==> src/rtl/cv32e40p_ft_recovery_ctrl.sv <==
// Recovery scheduler for a triplicated fault-tolerant unit: stalls the pipeline,
// clears and probates a broken replica, and disables replicas that keep failing.
module cv32e40p_ft_recovery_ctrl #(
   parameter int unsigned RECOVER_CYCLES   = 16,
   parameter int unsigned PROBATION_CYCLES = 256,
   parameter int unsigned MAX_RETRIES      = 2,
   parameter int unsigned CNT_W            = 16
) (
   input  logic             clk,
   input  logic             rst,
   input  logic [2:0]       is_broken_i,
   input  logic             err_detected_i,
   input  logic             stall_ack_i,
   output logic             stall_req_o,
   output logic [2:0]       clear_broken_o,
   output logic [2:0]       set_broken_o,
   output logic             fatal_o,
   output logic             busy_o,
   output logic [CNT_W-1:0] err_count_o
);

   localparam int unsigned WIN_MAX = (RECOVER_CYCLES > PROBATION_CYCLES) ? RECOVER_CYCLES
                                                                          : PROBATION_CYCLES;
   localparam int unsigned TW = $clog2(WIN_MAX);
   localparam int unsigned RW = $clog2(MAX_RETRIES + 1);
   localparam logic [TW-1:0] RECOVER_LOAD   = TW'(RECOVER_CYCLES - 1);
   localparam logic [TW-1:0] PROBATION_LOAD = TW'(PROBATION_CYCLES - 1);
   localparam logic [RW-1:0] RETRY_LIMIT    = RW'(MAX_RETRIES);

   typedef enum logic [2:0] {IDLE, REQ, RECOVER, CLEAR, PROBATION, FATAL} state_t;

   state_t               state, state_nx;
   logic [TW-1:0]        cnt, cnt_nx;
   logic [1:0]           target, target_nx;
   logic [2:0][RW-1:0]   retry, retry_nx;
   logic [RW-1:0]        retry_inc;
   logic [2:0]           set_broken_nx;
   logic [2:0]           bad;
   logic [2:0]           cand;
   logic                 fatal_cond;

   always_comb begin
      state_nx      = state;
      cnt_nx        = cnt;
      target_nx     = target;
      retry_nx      = retry;
      set_broken_nx = set_broken_o;
      bad           = is_broken_i | set_broken_o;
      cand          = is_broken_i & ~set_broken_o;
      fatal_cond    = (bad[0] & bad[1]) | (bad[0] & bad[2]) | (bad[1] & bad[2]);
      retry_inc     = retry[target] + RW'(1);

      case (state)
         IDLE: begin
            if (cand != 3'b000) begin
               state_nx = REQ;
               if (cand[0])      target_nx = 2'd0;
               else if (cand[1]) target_nx = 2'd1;
               else              target_nx = 2'd2;
            end
         end
         REQ: begin
            if (stall_ack_i) begin
               state_nx = RECOVER;
               cnt_nx   = RECOVER_LOAD;
            end
         end
         RECOVER: begin
            if (cnt == '0) state_nx = CLEAR;
            else           cnt_nx   = cnt - TW'(1);
         end
         CLEAR: begin
            state_nx = PROBATION;
            cnt_nx   = PROBATION_LOAD;
         end
         PROBATION: begin
            // the first probation cycle still sees the pre-clear monitor flag
            if ((cnt != PROBATION_LOAD) && is_broken_i[target]) begin
               retry_nx[target] = retry_inc;
               if (retry_inc == RETRY_LIMIT) begin
                  set_broken_nx[target] = 1'b1;
                  state_nx              = IDLE;
               end else begin
                  state_nx = REQ;
               end
            end else if (cnt == '0) begin
               retry_nx[target] = '0;
               state_nx         = IDLE;
            end else begin
               cnt_nx = cnt - TW'(1);
            end
         end
         FATAL:   state_nx = FATAL;
         default: state_nx = IDLE;
      endcase

      // fatal overrides every transition above and freezes all bookkeeping
      if (fatal_cond) begin
         state_nx      = FATAL;
         cnt_nx        = cnt;
         target_nx     = target;
         retry_nx      = retry;
         set_broken_nx = set_broken_o;
      end
   end

   always_ff @(posedge clk) begin
      if (rst) begin
         state          <= IDLE;
         cnt            <= '0;
         target         <= '0;
         retry          <= '0;
         stall_req_o    <= 1'b0;
         clear_broken_o <= '0;
         set_broken_o   <= '0;
         fatal_o        <= 1'b0;
         busy_o         <= 1'b0;
         err_count_o    <= '0;
      end else begin
         state          <= state_nx;
         cnt            <= cnt_nx;
         target         <= target_nx;
         retry          <= retry_nx;
         set_broken_o   <= set_broken_nx;
         stall_req_o    <= (state_nx == REQ) || (state_nx == RECOVER) || (state_nx == CLEAR);
         clear_broken_o <= (state_nx == CLEAR) ? (3'b001 << target_nx) : 3'b000;
         busy_o         <= (state_nx != IDLE) && (state_nx != FATAL);
         fatal_o        <= (state_nx == FATAL);
         if (err_detected_i && (err_count_o != '1))
            err_count_o <= err_count_o + CNT_W'(1);
      end
   end

endmodule

==> config.mk <==
export PLATFORM = asap7
export DESIGN_NAME = cv32e40p_ft_recovery_ctrl
export DESIGN_NICKNAME = d
export VERILOG_FILES = /design/src/rtl/cv32e40p_ft_recovery_ctrl.sv
export SDC_FILE = /design/constraint.sdc
export NUM_CORES = 1
export LEC_CHECK = 0
export ABC_AREA = 1
export BUFFER_PORTS_ARGS = -buffer_cell BUFx2_ASAP7_75t_R
export CAP_MARGIN = 10
export CORE_UTILIZATION = 40
export CORNER = TC
export CTS_BUF_LIST = BUFx8_ASAP7_75t_R
export CTS_CLUSTER_DIAMETER = 30
export DETAILED_ROUTE_END_ITERATION = 8
export GPL_TIMING_DRIVEN = 0
export PLACE_DENSITY = 0.65
export SYNTH_ARGS = -nofsm -noshare
export SYNTH_HDL_FRONTEND = slang
export SYNTH_SLANG_ARGS = --single-unit
==> constraint.sdc <==
# times in ps, capacitances in fF
create_clock -name clk -period 350 [get_ports clk]
set_clock_uncertainty 15 [all_clocks]
set_input_delay 35 -clock clk [delete_from_list [all_inputs] [get_ports clk]]
set_output_delay 35 -clock clk [all_outputs]
set_load 3 [all_outputs]
==> impl_metrics.py, run 1 <==
metrics = {
    "run_status": {
        "outcome": "complete, no violations",
    },
    "critical_path": {
        "crit_buf_inv": 1,
        "crit_path_start_kind": "register",
        "worst_path_dominant_cell_family": "simple AND/OR/NAND/NOR gates",
        "critical-path-max-stage-delay_ps": 74,
        "critical_path_class": "reg2reg",
        "setup.worst_path.end_class": "register",
        "critical-path-slowest-cell": "DFFHQNx1",
        "cp_data_arrival_time_ps": 339,
        "cp_data_required_time_ps": 374,
        "path_cells": "NOR2x2, NAND3x2, NOR2x2, NAND3x2, OAI21x1, BUFx6f, AOI21x1, OA21x2",
        "critical_path.max_fanout": 10,
    },
    "logic_synthesis": {
        "synth.distinct_cells": 31,
        "synth-main-ff-cell": "DFFHQNx1",
        "post-synth-top-area-cell": "DFFHQNx1",
        "register_area_share_after_synthesis_pct": 29.8,
        "average_instance_area_after_synthesis_um2": 0.123,
        "synth_async_sr_flop_share_pct": 0,
        "postSynthRegisterBits": 44,
        "yosys-top-cells-count": "INVx1, NOR2x1, DFFHQNx1",
        "cell_area_after_technology_mapping_um2": 43.1,
        "synth_most_common_cell": "INVx1",
        "synth_top_cell_area_share_pct": 29.8,
        "synthesis.nets": 358,
        "synthesis.yosys.warnings": 1,
        "synthTopCellsByArea": "DFFHQNx1, NOR2x1, OAI21x1",
        "synth_cells": 351,
    },
    "timing": {
        "max_freq_ghz": 3.17,
        "max_slew.worst_pin.slew_ps": 76.7,
        "timing.setup.tns_ps": 0,
        "final_min_period_over_clock_period_pct": 90.1,
        "drv_slew": 0,
        "timing.final.hold_violations": 0,
        "rsz0062_at_grt": "no",
        "timing.hold.ws_ps": 1.01,
        "finalWorstPathRequiredPeriod_ps": 315,
        "finalSetupViolCount": 0,
        "slew_headroom_pct": 76.0,
    },
    "final_layout": {
        "num_antenna_cells": 0,
        "layout-area-overhead-vs-synth_pct": 12.8,
        "finalNetCount": 396,
        "num-fill-cells": 553,
        "post_route_cells_drive_above_1_share_pct": 29.3,
        "multiInputGateArea_um2": 26.5,
        "sequential_cell_area_um2": 12.8,
    },
    "route": {
        "firstDrtPassIters": 3,
        "routed_wirelength_um": 688,
        "topRoutingLayerUsed": "M5",
        "m4RoutedLength_um": 43,
        "wire_per_inst_um": 1.48,
        "wl_m2_um": 290,
        "m3RoutedLength_um": 339,
        "antenna_violating_nets_post_route": 0,
        "route.vias.total": 2764,
        "vias_per_cell": 5.94,
        "remaining_drc_errors": 0,
        "detail_route.iter0.violations": 46,
    },
    "floorplan": {
        "dieWidth_um": 12.4,
        "rows": 38,
        "dieHeight_um": 12.4,
        "floorplan.initialDensity_pct": 40.7,
        "die_area_um2": 153,
        "core-area_um2": 106,
        "num_io_pins": 32,
    },
    "cts": {
        "ctsLongestPathBuffers": 2,
        "cts-htree-levels": 2,
        "cts.hold.buffers_added": 1,
        "cts_root_buffer": "BUFx8",
        "post_cts_setup_repair_bufs": 0,
        "post_cts.resized_instances": 0,
        "clock_sinks": 44,
        "cts-buffers-inserted": 5,
        "cts.clk_slew.worst_paths_ps": 17,
        "cts_tree": "built",
        "clk_latency_ps": 49,
    },
    "power_and_ir_drop": {
        "ir_worst_vdd_v": 0.00270,
        "post-layout-total-power_mw": 0.378,
        "pwr_density_cell_nw_per_um2": 7790,
        "leakage_nw": 41.3,
    },
    "grt": {
        "grt_usage_pct": 5.74,
        "first_global_vias": 2610,
        "maximum_number_of_pins_on_one_net_before_global_route_repair": 14,
        "grt_first_pass_wirelength_um": 1150,
        "grt_overflow_total": 0,
    },
    "place": {
        "place.gp.congestion": 0.529,
        "dp.final_hpwl_um": 549,
        "portBuffers": 30,
    },
    "run": {
        "maxCapViolCount": 0,
    },
    "worst_hold_path": {
        "hold_path.class": "in2reg",
    },
}
==> cell type report <==
cell class	instances	share of cell area, %
multi-input combinational	239	54.5
sequential	44	26.4
inverter	60	6.03
timing repair buffer	31	4.65
tap	76	4.56
clock buffer	5	1.80
buffer	8	1.71
clock inverter	2	0.300
==> cell families (layout without fill, tap and decap cells) <==
group / count (synthesis) / after routing / share of synthesized area (%)
and+or+nand+nor: 152 / 152 / 38.1
buffers and inverters: 68 / 106 / 8.73
AOI/OAI and AO/OA: 80 / 80 / 20.8
DFF: 44 / 44 / 29.8
xor gates and xnor gates: 6 / 6 / 2.23
adders and majority gates: 1 / 1 / 0.305
==> metrics by stage <==
stage | util (%) | setup slack [ps] | instance area (um^2) | cells
4_1_cts | 45.9 | 33.9 | 48.6 | 465
6_report | 45.9 | 34.6 | 48.6 | 465
5_1_grt | 45.9 | 20.7 | 48.6 | 465
3_5_place_dp | 44.9 | 29.3 | 47.5 | 457
2_1_floorplan | - | 49.1 | 43.1 | 351
3_3_place_gp | 44.9 | 30.5 | 47.5 | 457
==> power breakdown <==
part	total (mW)	switching [mW]	internal (mW)
combinational	0.111	0.0710	0.0395
clock	0.101	0.0505	0.0509
sequential	0.167	0.00719	0.159
==> final timing paths <==
path | start | end | slack [ps] | depth (start not counted)
setup reg to reg | err_count_o[0]$_SDFFE_PP0P_ | err_count_o[0]$_SDFFE_PP0P_ | 35 | 8
hold / removal | rst | err_count_o[15]$_SDFFE_PP0P_ | 1 | 3
hold reg to reg | err_count_o[15]$_SDFFE_PP0P_ | err_count_o[15]$_SDFFE_PP0P_ | 42 | 1
setup / recovery | err_count_o[0]$_SDFFE_PP0P_ | err_count_o[0]$_SDFFE_PP0P_ | 35 | 8
==> per-layer routing <==
layer | global-route usage [%] | vias up
M7 | 0 | -
M1 | - | 1178
M4 | 1.95 | 17
M3 | 11.7 | 75
M5 | 1.44 | 0
M6 | 0 | 0
M2 | 12.8 | 1494
==> flip-flops by register name, indices dropped and copies added, names as in the netlist <==
signal          cells
stall_req_o         1
retry               6
clear_broken_o      3
cnt                 8
err_count_o        16
state               3
set_broken_o        3
busy_o              1
target              2
fatal_o             1
==> worst reg2reg max path, delay by kind of cell, from the launching register on <==
family / cells / stage delay [ps]
buffers and inverters: 1 / 35
AO/OA/AOI/OAI: 3 / 72
AND/OR/NAND/NOR: 4 / 109
flip-flops: 1 / 74
==> placed cells by master (no fill, tap or decap) <==
cell type and count:
AO22x1 1, NAND2x1 37, NAND3x1 11, NAND3x2 4, BUFx2 34, AND3x1 7, OR2x2 3, XOR2x2 6
MAJx2 1, NOR2x1 46, DFFHQNx1 44, OAI21x1 33, INVx3 2, INVx1 47, NOR3x1 4, INVx4 4
BUFx8 5, NOR2x2 9, BUFx6f 3, AND5x1 1, BUFx3 2, AND2x2 15, OR4x1 1, AOI21x1 23
AND4x1 2, AOI211x1 2, AO21x1 12, NAND2x2 7, OA21x2 9, NOR3x2 1, OR3x1 4, INVx2 9
Power figures use the tool's default switching activity.
==> inputs of run 2 (changes only) <==
Settings changed: HOLD_SLACK_MARGIN set to 8.0, RECOVER_POWER set to 25.
==> run 2 against run 1 <==
  * Critical path depth is the same
  * First-iteration DRC count grew 6.5%
  * Count of clock-buffer cells in the layout is the same
  * Non-clock buffer count grew 1
  * Design area is essentially flat
  * Routed wire length grew 0.87%
  * Sequential share of layout area is essentially flat
  * Setup slack gained 0.64 ps
  * Global-route usage is essentially flat
  * Clock power is essentially flat
  * Total power is essentially flat
  * Via count shrank 0.11%
  * Highest routed layer unchanged
==> impl_metrics.py, run 2 (same netlist as run 1, synthesis figures left out) <==
metrics = {
    "run_status": {
        "outcome": "complete, no violations",
    },
    "timing": {
        "max_slew.worst_pin.slew_ps": 76.7,
        "finalWorstPathRequiredPeriod_ps": 315,
        "rsz0062_at_grt": "no",
        "final_min_period_over_clock_period_pct": 89.9,
        "drv_slew": 0,
        "slew_headroom_pct": 76.0,
        "finalSetupViolCount": 0,
        "timing.setup.tns_ps": 0,
        "timing.final.hold_violations": 0,
        "max_freq_ghz": 3.18,
    },
    "final_layout": {
        "layout-area-overhead-vs-synth_pct": 12.8,
        "layout.core_utilization_pct": 45.9,
        "num_antenna_cells": 0,
        "post_route_cells_drive_above_1_share_pct": 28.5,
        "reg_top3": "err_count_o x16, cnt x8, retry x6",
        "max_flop_register": "err_count_o",
        "commonest_cells_after_routing_fill_and_taps_aside": "INVx1, NOR2x1, DFFHQNx1",
        "num-fill-cells": 556,
        "finalNetCount": 397,
        "largest_reg_flops": 16,
        "final_common_cell": "INVx1",
    },
    "run": {
        "maxCapViolCount": 0,
    },
    "worst_hold_path": {
        "hold_start": "rst",
        "hold_path.class": "in2reg",
    },
    "critical_path": {
        "critical_path.max_fanout": 10,
        "cp_data_arrival_time_ps": 338,
        "crit_path_start_kind": "register",
        "r2r_setup_slack_ps": 35,
        "critical_path_class": "reg2reg",
        "setup.worst_path.end_class": "register",
        "critPathLaunch": "err_count_o[0]$_SDFFE_PP0P_",
        "timing.rr.start": "err_count_o[0]$_SDFFE_PP0P_",
        "cp_data_required_time_ps": 374,
    },
    "route": {
        "detail_route.iter0.violations": 49,
        "firstDrtPassIters": 3,
        "m3RoutedLength_um": 343,
        "m4RoutedLength_um": 42,
        "antenna_violating_nets_post_route": 0,
        "route.vias.total": 2761,
        "routed_wirelength_um": 694,
        "vias_per_cell": 5.92,
        "remaining_drc_errors": 0,
        "wl_m2_um": 293,
        "wire_per_inst_um": 1.49,
    },
    "cts": {
        "clock_sinks": 44,
        "cts_root_buffer": "BUFx8",
        "cts.clk_slew.worst_paths_ps": 17,
        "clk_latency_ps": 48,
        "cts_tree": "built",
        "cts-htree-levels": 2,
        "cts-buffers-inserted": 5,
        "ctsLongestPathBuffers": 2,
    },
    "floorplan": {
        "core-area_um2": 106,
        "dieWidth_um": 12.4,
        "num_io_pins": 32,
        "rows": 38,
        "dieHeight_um": 12.4,
        "floorplan.initialDensity_pct": 40.7,
        "die_area_um2": 153,
    },
    "power_and_ir_drop": {
        "power.share.clock_pct": 26.8,
        "pwr_density_cell_nw_per_um2": 7790,
        "p_sw_mw": 0.129,
        "internal_power_mw": 0.250,
        "ir_worst_vdd_v": 0.00267,
        "power_frac_seq_pct": 44.0,
        "leakage_nw": 41.2,
        "sw_frac_of_total_pct": 34.0,
        "comb_power_share_pct": 29.2,
    },
    "place": {
        "portBuffers": 30,
        "place.gp.congestion": 0.529,
        "dp.final_hpwl_um": 549,
    },
    "grt": {
        "grt_overflow_total": 0,
        "grt_usage_pct": 5.77,
        "grt_first_pass_wirelength_um": 1160,
        "first_global_vias": 2608,
        "maximum_number_of_pins_on_one_net_before_global_route_repair": 14,
    },
}
[run 2: cell count changes in the layout (fill, tap and decap cells not counted), sizes merged]
cell,delta
BUF,+1
[run 2: timing repair]
item / CTS / global route
hold buffers: 2 / 0
setup buffers: 0 / 0
hold endpoints to repair: 7 / 0
gates resized for setup: 0 / 0
endpoints found under the setup margin: 0 / 0
[run 2: routing by layer]
metal	vias up	share of wire, %	global-route usage, %
M5	0	2.2	1.44
M6	0	0	0
M4	17	6.1	1.95
M7	-	0	0
M2	1495	42	12.9
M1	1180	-	-
M3	69	49	11.8
[run 2: path summary, 6_finish.rpt]
check / to / cells after the start
worst min-delay path: err_count_o[9]$_SDFFE_PP0P_ / 4
worst min register to register: err_count_o[15]$_SDFFE_PP0P_ / 1
worst max-delay path: err_count_o[0]$_SDFFE_PP0P_ / 8
worst max register to register: err_count_o[0]$_SDFFE_PP0P_ / 8
[run 2: final cells by class]
type / instances / area (um^2) / area share (%)
Clock inverter: 2 / 0.146 / 0.300
Inverter: 60 / 2.87 / 5.91
Multi-Input combinational cell: 239 / 26.5 / 54.5
Timing Repair Buffer: 32 / 2.33 / 4.80
Sequential cell: 44 / 12.8 / 26.4
Buffer: 8 / 0.831 / 1.71
Clock buffer: 5 / 0.875 / 1.80
Tap cell: 76 / 2.22 / 4.56
[run 2: critical path: stages, from the launching register on]
cell      delay [ps]
DFFHQNx1          74
NOR2x2            28
NAND3x2           25
NOR2x2            23
NAND3x2           31
OAI21x1           34
BUFx6f            34
AOI21x1           13
OA21x2            23
[run 2: power by group through the flow]
stage / logic, mW / clock network, mW / registers (mW)
floorplan: 0.0984 / 0 / 0.171
global placement: 0.110 / 0 / 0.172
detailed placement: 0.111 / 0 / 0.172
CTS: 0.112 / 0.105 / 0.167
global route: 0.116 / 0.110 / 0.167
finish: 0.111 / 0.101 / 0.166
[run 2: per-stage QoR]
stage                     worst slack, ps  hold WS [ps]  instance area [um^2]  instances  total power, mW
after detailed placement             29.3          37.7                  47.5        457            0.282
after global routing                 20.7          13.8                  48.6        466            0.393
after floorplan                      49.1          33.1                  43.1        351            0.269
final                                35.3          13.2                  48.6        466            0.379
after CTS                            33.9          12.8                  48.7        466            0.383
after global placement               30.5          37.9                  47.5        457            0.282
==> inputs of run 3 (changes only) <==
Settings changed: ABC_AREA 1 to unset.
==> run 3 against run 2 <==
  * Register-to-register slack worse by 30 ps
  * First-iteration DRC count is 47% higher
  * Routed wire length is 3.6% lower
  * Synthesized cell count is 16% lower
  * Critical path depth is 2 lower
  * Synthesized area is 16% lower
==> impl_metrics.py, run 3 <==
metrics = {
    "final_layout": {
        "post_route_cells_drive_above_1_share_pct": 33.3,
        "num_antenna_cells": 0,
        "layout.core_utilization_pct": 47.2,
        "layout-area-overhead-vs-synth_pct": 16.7,
        "finalNetCount": 348,
        "largest_reg_flops": 16,
        "max_flop_register": "err_count_o",
        "reg_top3": "err_count_o x16, cnt x8, retry x6",
        "finish.instance_area_um2": 42.4,
        "commonest_cells_after_routing_fill_and_taps_aside": "INVx1, DFFHQNx1, BUFx2",
        "final_common_cell": "INVx1",
    },
    "logic_synthesis": {
        "cell_area_after_technology_mapping_um2": 36.3,
        "synth_cells": 296,
        "synth_top_cell_area_share_pct": 35.3,
        "synth-simple-area-share_pct": 30.2,
        "synthesized_area_fraction_occupied_by_xor_and_xnor_cells_pct": 3.17,
        "synth_async_sr_flop_share_pct": 0,
        "synth_compound_gate_area_share_pct": 23.4,
        "synth_adder_area_share_pct": 0,
        "average_instance_area_after_synthesis_um2": 0.123,
        "synth_most_common_cell": "INVx1",
        "synthTopCellsByArea": "DFFHQNx1, AND3x1, INVx1",
        "synthesis.yosys.warnings": 1,
        "yosys-top-cells-count": "INVx1, DFFHQNx1, AND3x1",
        "synth-main-ff-cell": "DFFHQNx1",
        "postSynthRegisterBits": 44,
        "register_area_share_after_synthesis_pct": 35.3,
        "synth_comb_area_leader": "simple AND/OR/NAND/NOR gates",
        "synth.distinct_cells": 35,
        "synthesis.nets": 303,
        "post-synth-top-area-cell": "DFFHQNx1",
    },
    "cts": {
        "cts_tree": "built",
        "ctsLongestPathBuffers": 2,
        "cts_root_buffer": "BUFx8",
        "clock_sinks": 44,
        "cts-htree-levels": 2,
        "post_cts.resized_instances": 0,
        "cts-buffers-inserted": 5,
        "clk_latency_ps": 49,
        "cts.clk_slew.worst_paths_ps": 18,
    },
    "power_and_ir_drop": {
        "leakage_nw": 38.6,
        "pwr_density_cell_nw_per_um2": 8550,
        "ir_worst_vdd_v": 0.00253,
    },
    "critical_path": {
        "critical-path-slowest-cell": "DFFHQNx1",
        "cp_common_cell": "OR5x1",
        "critical_path_class": "reg2reg",
        "setup.worst_path.end_class": "register",
        "path_cells": "OR4x1, OR5x1, OR3x1, OR5x1, XNOR2x1, AND2x4",
        "critical_path.max_fanout": 5,
        "crit_path_start_kind": "register",
        "crit_buf_inv": 0,
        "worst_path_dominant_cell_family": "simple AND/OR/NAND/NOR gates",
        "critical-path-max-stage-delay_ps": 66,
        "cp_data_required_time_ps": 373,
        "cp_data_arrival_time_ps": 368,
    },
    "floorplan": {
        "dieWidth_um": 11.5,
        "num_io_pins": 32,
        "core-area_um2": 89.8,
        "floorplan.initialDensity_pct": 40.5,
        "dieHeight_um": 11.5,
        "rows": 35,
        "die_area_um2": 133,
    },
    "timing": {
        "slew_headroom_pct": 81.4,
        "drv_slew": 0,
        "timing.final.hold_violations": 0,
        "max_slew.worst_pin.slew_ps": 59.6,
        "final_min_period_over_clock_period_pct": 98.4,
        "max_freq_ghz": 2.90,
        "timing.setup.tns_ps": 0,
        "finalSetupViolCount": 0,
        "timing.hold.ws_ps": 13.9,
        "finalWorstPathRequiredPeriod_ps": 344,
        "rsz0062_at_grt": "no",
    },
    "run_status": {
        "outcome": "complete, no violations",
    },
    "route": {
        "detail_route.iter0.violations": 72,
        "antenna_violating_nets_post_route": 0,
        "remaining_drc_errors": 0,
        "firstDrtPassIters": 4,
        "route.vias.total": 2713,
        "routed_wirelength_um": 669,
        "wire_per_inst_um": 1.62,
        "vias_per_cell": 6.58,
    },
    "place": {
        "place.gp.congestion": 0.519,
        "portBuffers": 31,
        "placement.cell_area_um2": 40.6,
        "dp.final_hpwl_um": 501,
    },
    "grt": {
        "maximum_number_of_pins_on_one_net_before_global_route_repair": 16,
        "first_global_vias": 2484,
        "grt_usage_pct": 6.19,
        "grt_first_pass_wirelength_um": 1100,
        "grt_overflow_total": 0,
    },
    "run": {
        "maxCapViolCount": 0,
    },
    "worst_hold_path": {
        "hold_path.class": "in2reg",
    },
}
## run 3: area by class of cell
type,instances,area [um^2]
Clock buffer,5,0.875
Timing Repair Buffer,38,2.87
Fill cell,472,47.4
Inverter,47,2.06
Tap cell,70,2.04
Sequential cell,44,12.8
Clock inverter,3,0.277
Buffer,11,0.831
Multi-Input combinational cell,194,20.6
## run 3: cells by family (layout without fill, tap and decap cells)
kind of cell	count (synthesis)	after routing
xor+xnor	7	7
buf+inv	58	104
flops	44	44
compound gates	71	71
simple gates	116	116
## run 3: final timing paths
| kind | from | to | slack (ps) | cells after the start |
|---|---|---|---|---|
| setup / recovery | err_count_o[1]$_SDFFE_PP0P_ | err_count_o[12]$_SDFFE_PP0P_ | 6 | 6 |
| hold / removal | err_detected_i | err_count_o[0]$_SDFFE_PP0P_ | 14 | 4 |
| setup reg to reg | err_count_o[1]$_SDFFE_PP0P_ | err_count_o[12]$_SDFFE_PP0P_ | 6 | 6 |
| hold reg to reg | err_count_o[15]$_SDFFE_PP0P_ | err_count_o[15]$_SDFFE_PP0P_ | 42 | 1 |
## run 3: what timing repair did
action	4_1_cts	5_1_grt
setup buffers	2	5
cloned	0	0
setup endpoints to repair	3	7
pin swaps	1	2
hold buffers	0	0
## run 3: where the power goes
part	switching, mW	internal, mW
registers	0.00561	0.158
logic	0.0489	0.0400
clock network	0.0568	0.0535
total	0.111	0.251
## run 3: worst min-delay path: cells and delay by family
kind	cells	cell delay (ps)
buffers and inverters	1	17
AND/OR/NAND/NOR	2	25
AO/OA/AOI/OAI	1	14
## run 3: routing by layer
layer  routed length (um)  part of all wire, %  vias up  global-route usage [%]
M2                    289                   43     1462                    14.6
M6                      0                    0        0                       0
M4                     37                  5.5       23                    1.46
M7                      0                    0        -                       0
M1                      -                    -     1120                       -
M3                    319                   48      108                    11.9
M5                     22                  3.3        0                    2.17
## run 3: metrics by stage
step	setup WS (ps)	cells	power (mW)
6_report	5.70	412	0.363
2_1_floorplan	13.1	296	0.243
5_1_grt	0.185	412	0.374
4_1_cts	1.43	407	0.363
3_3_place_gp	-2.21	397	0.255
3_5_place_dp	-4.45	397	0.256
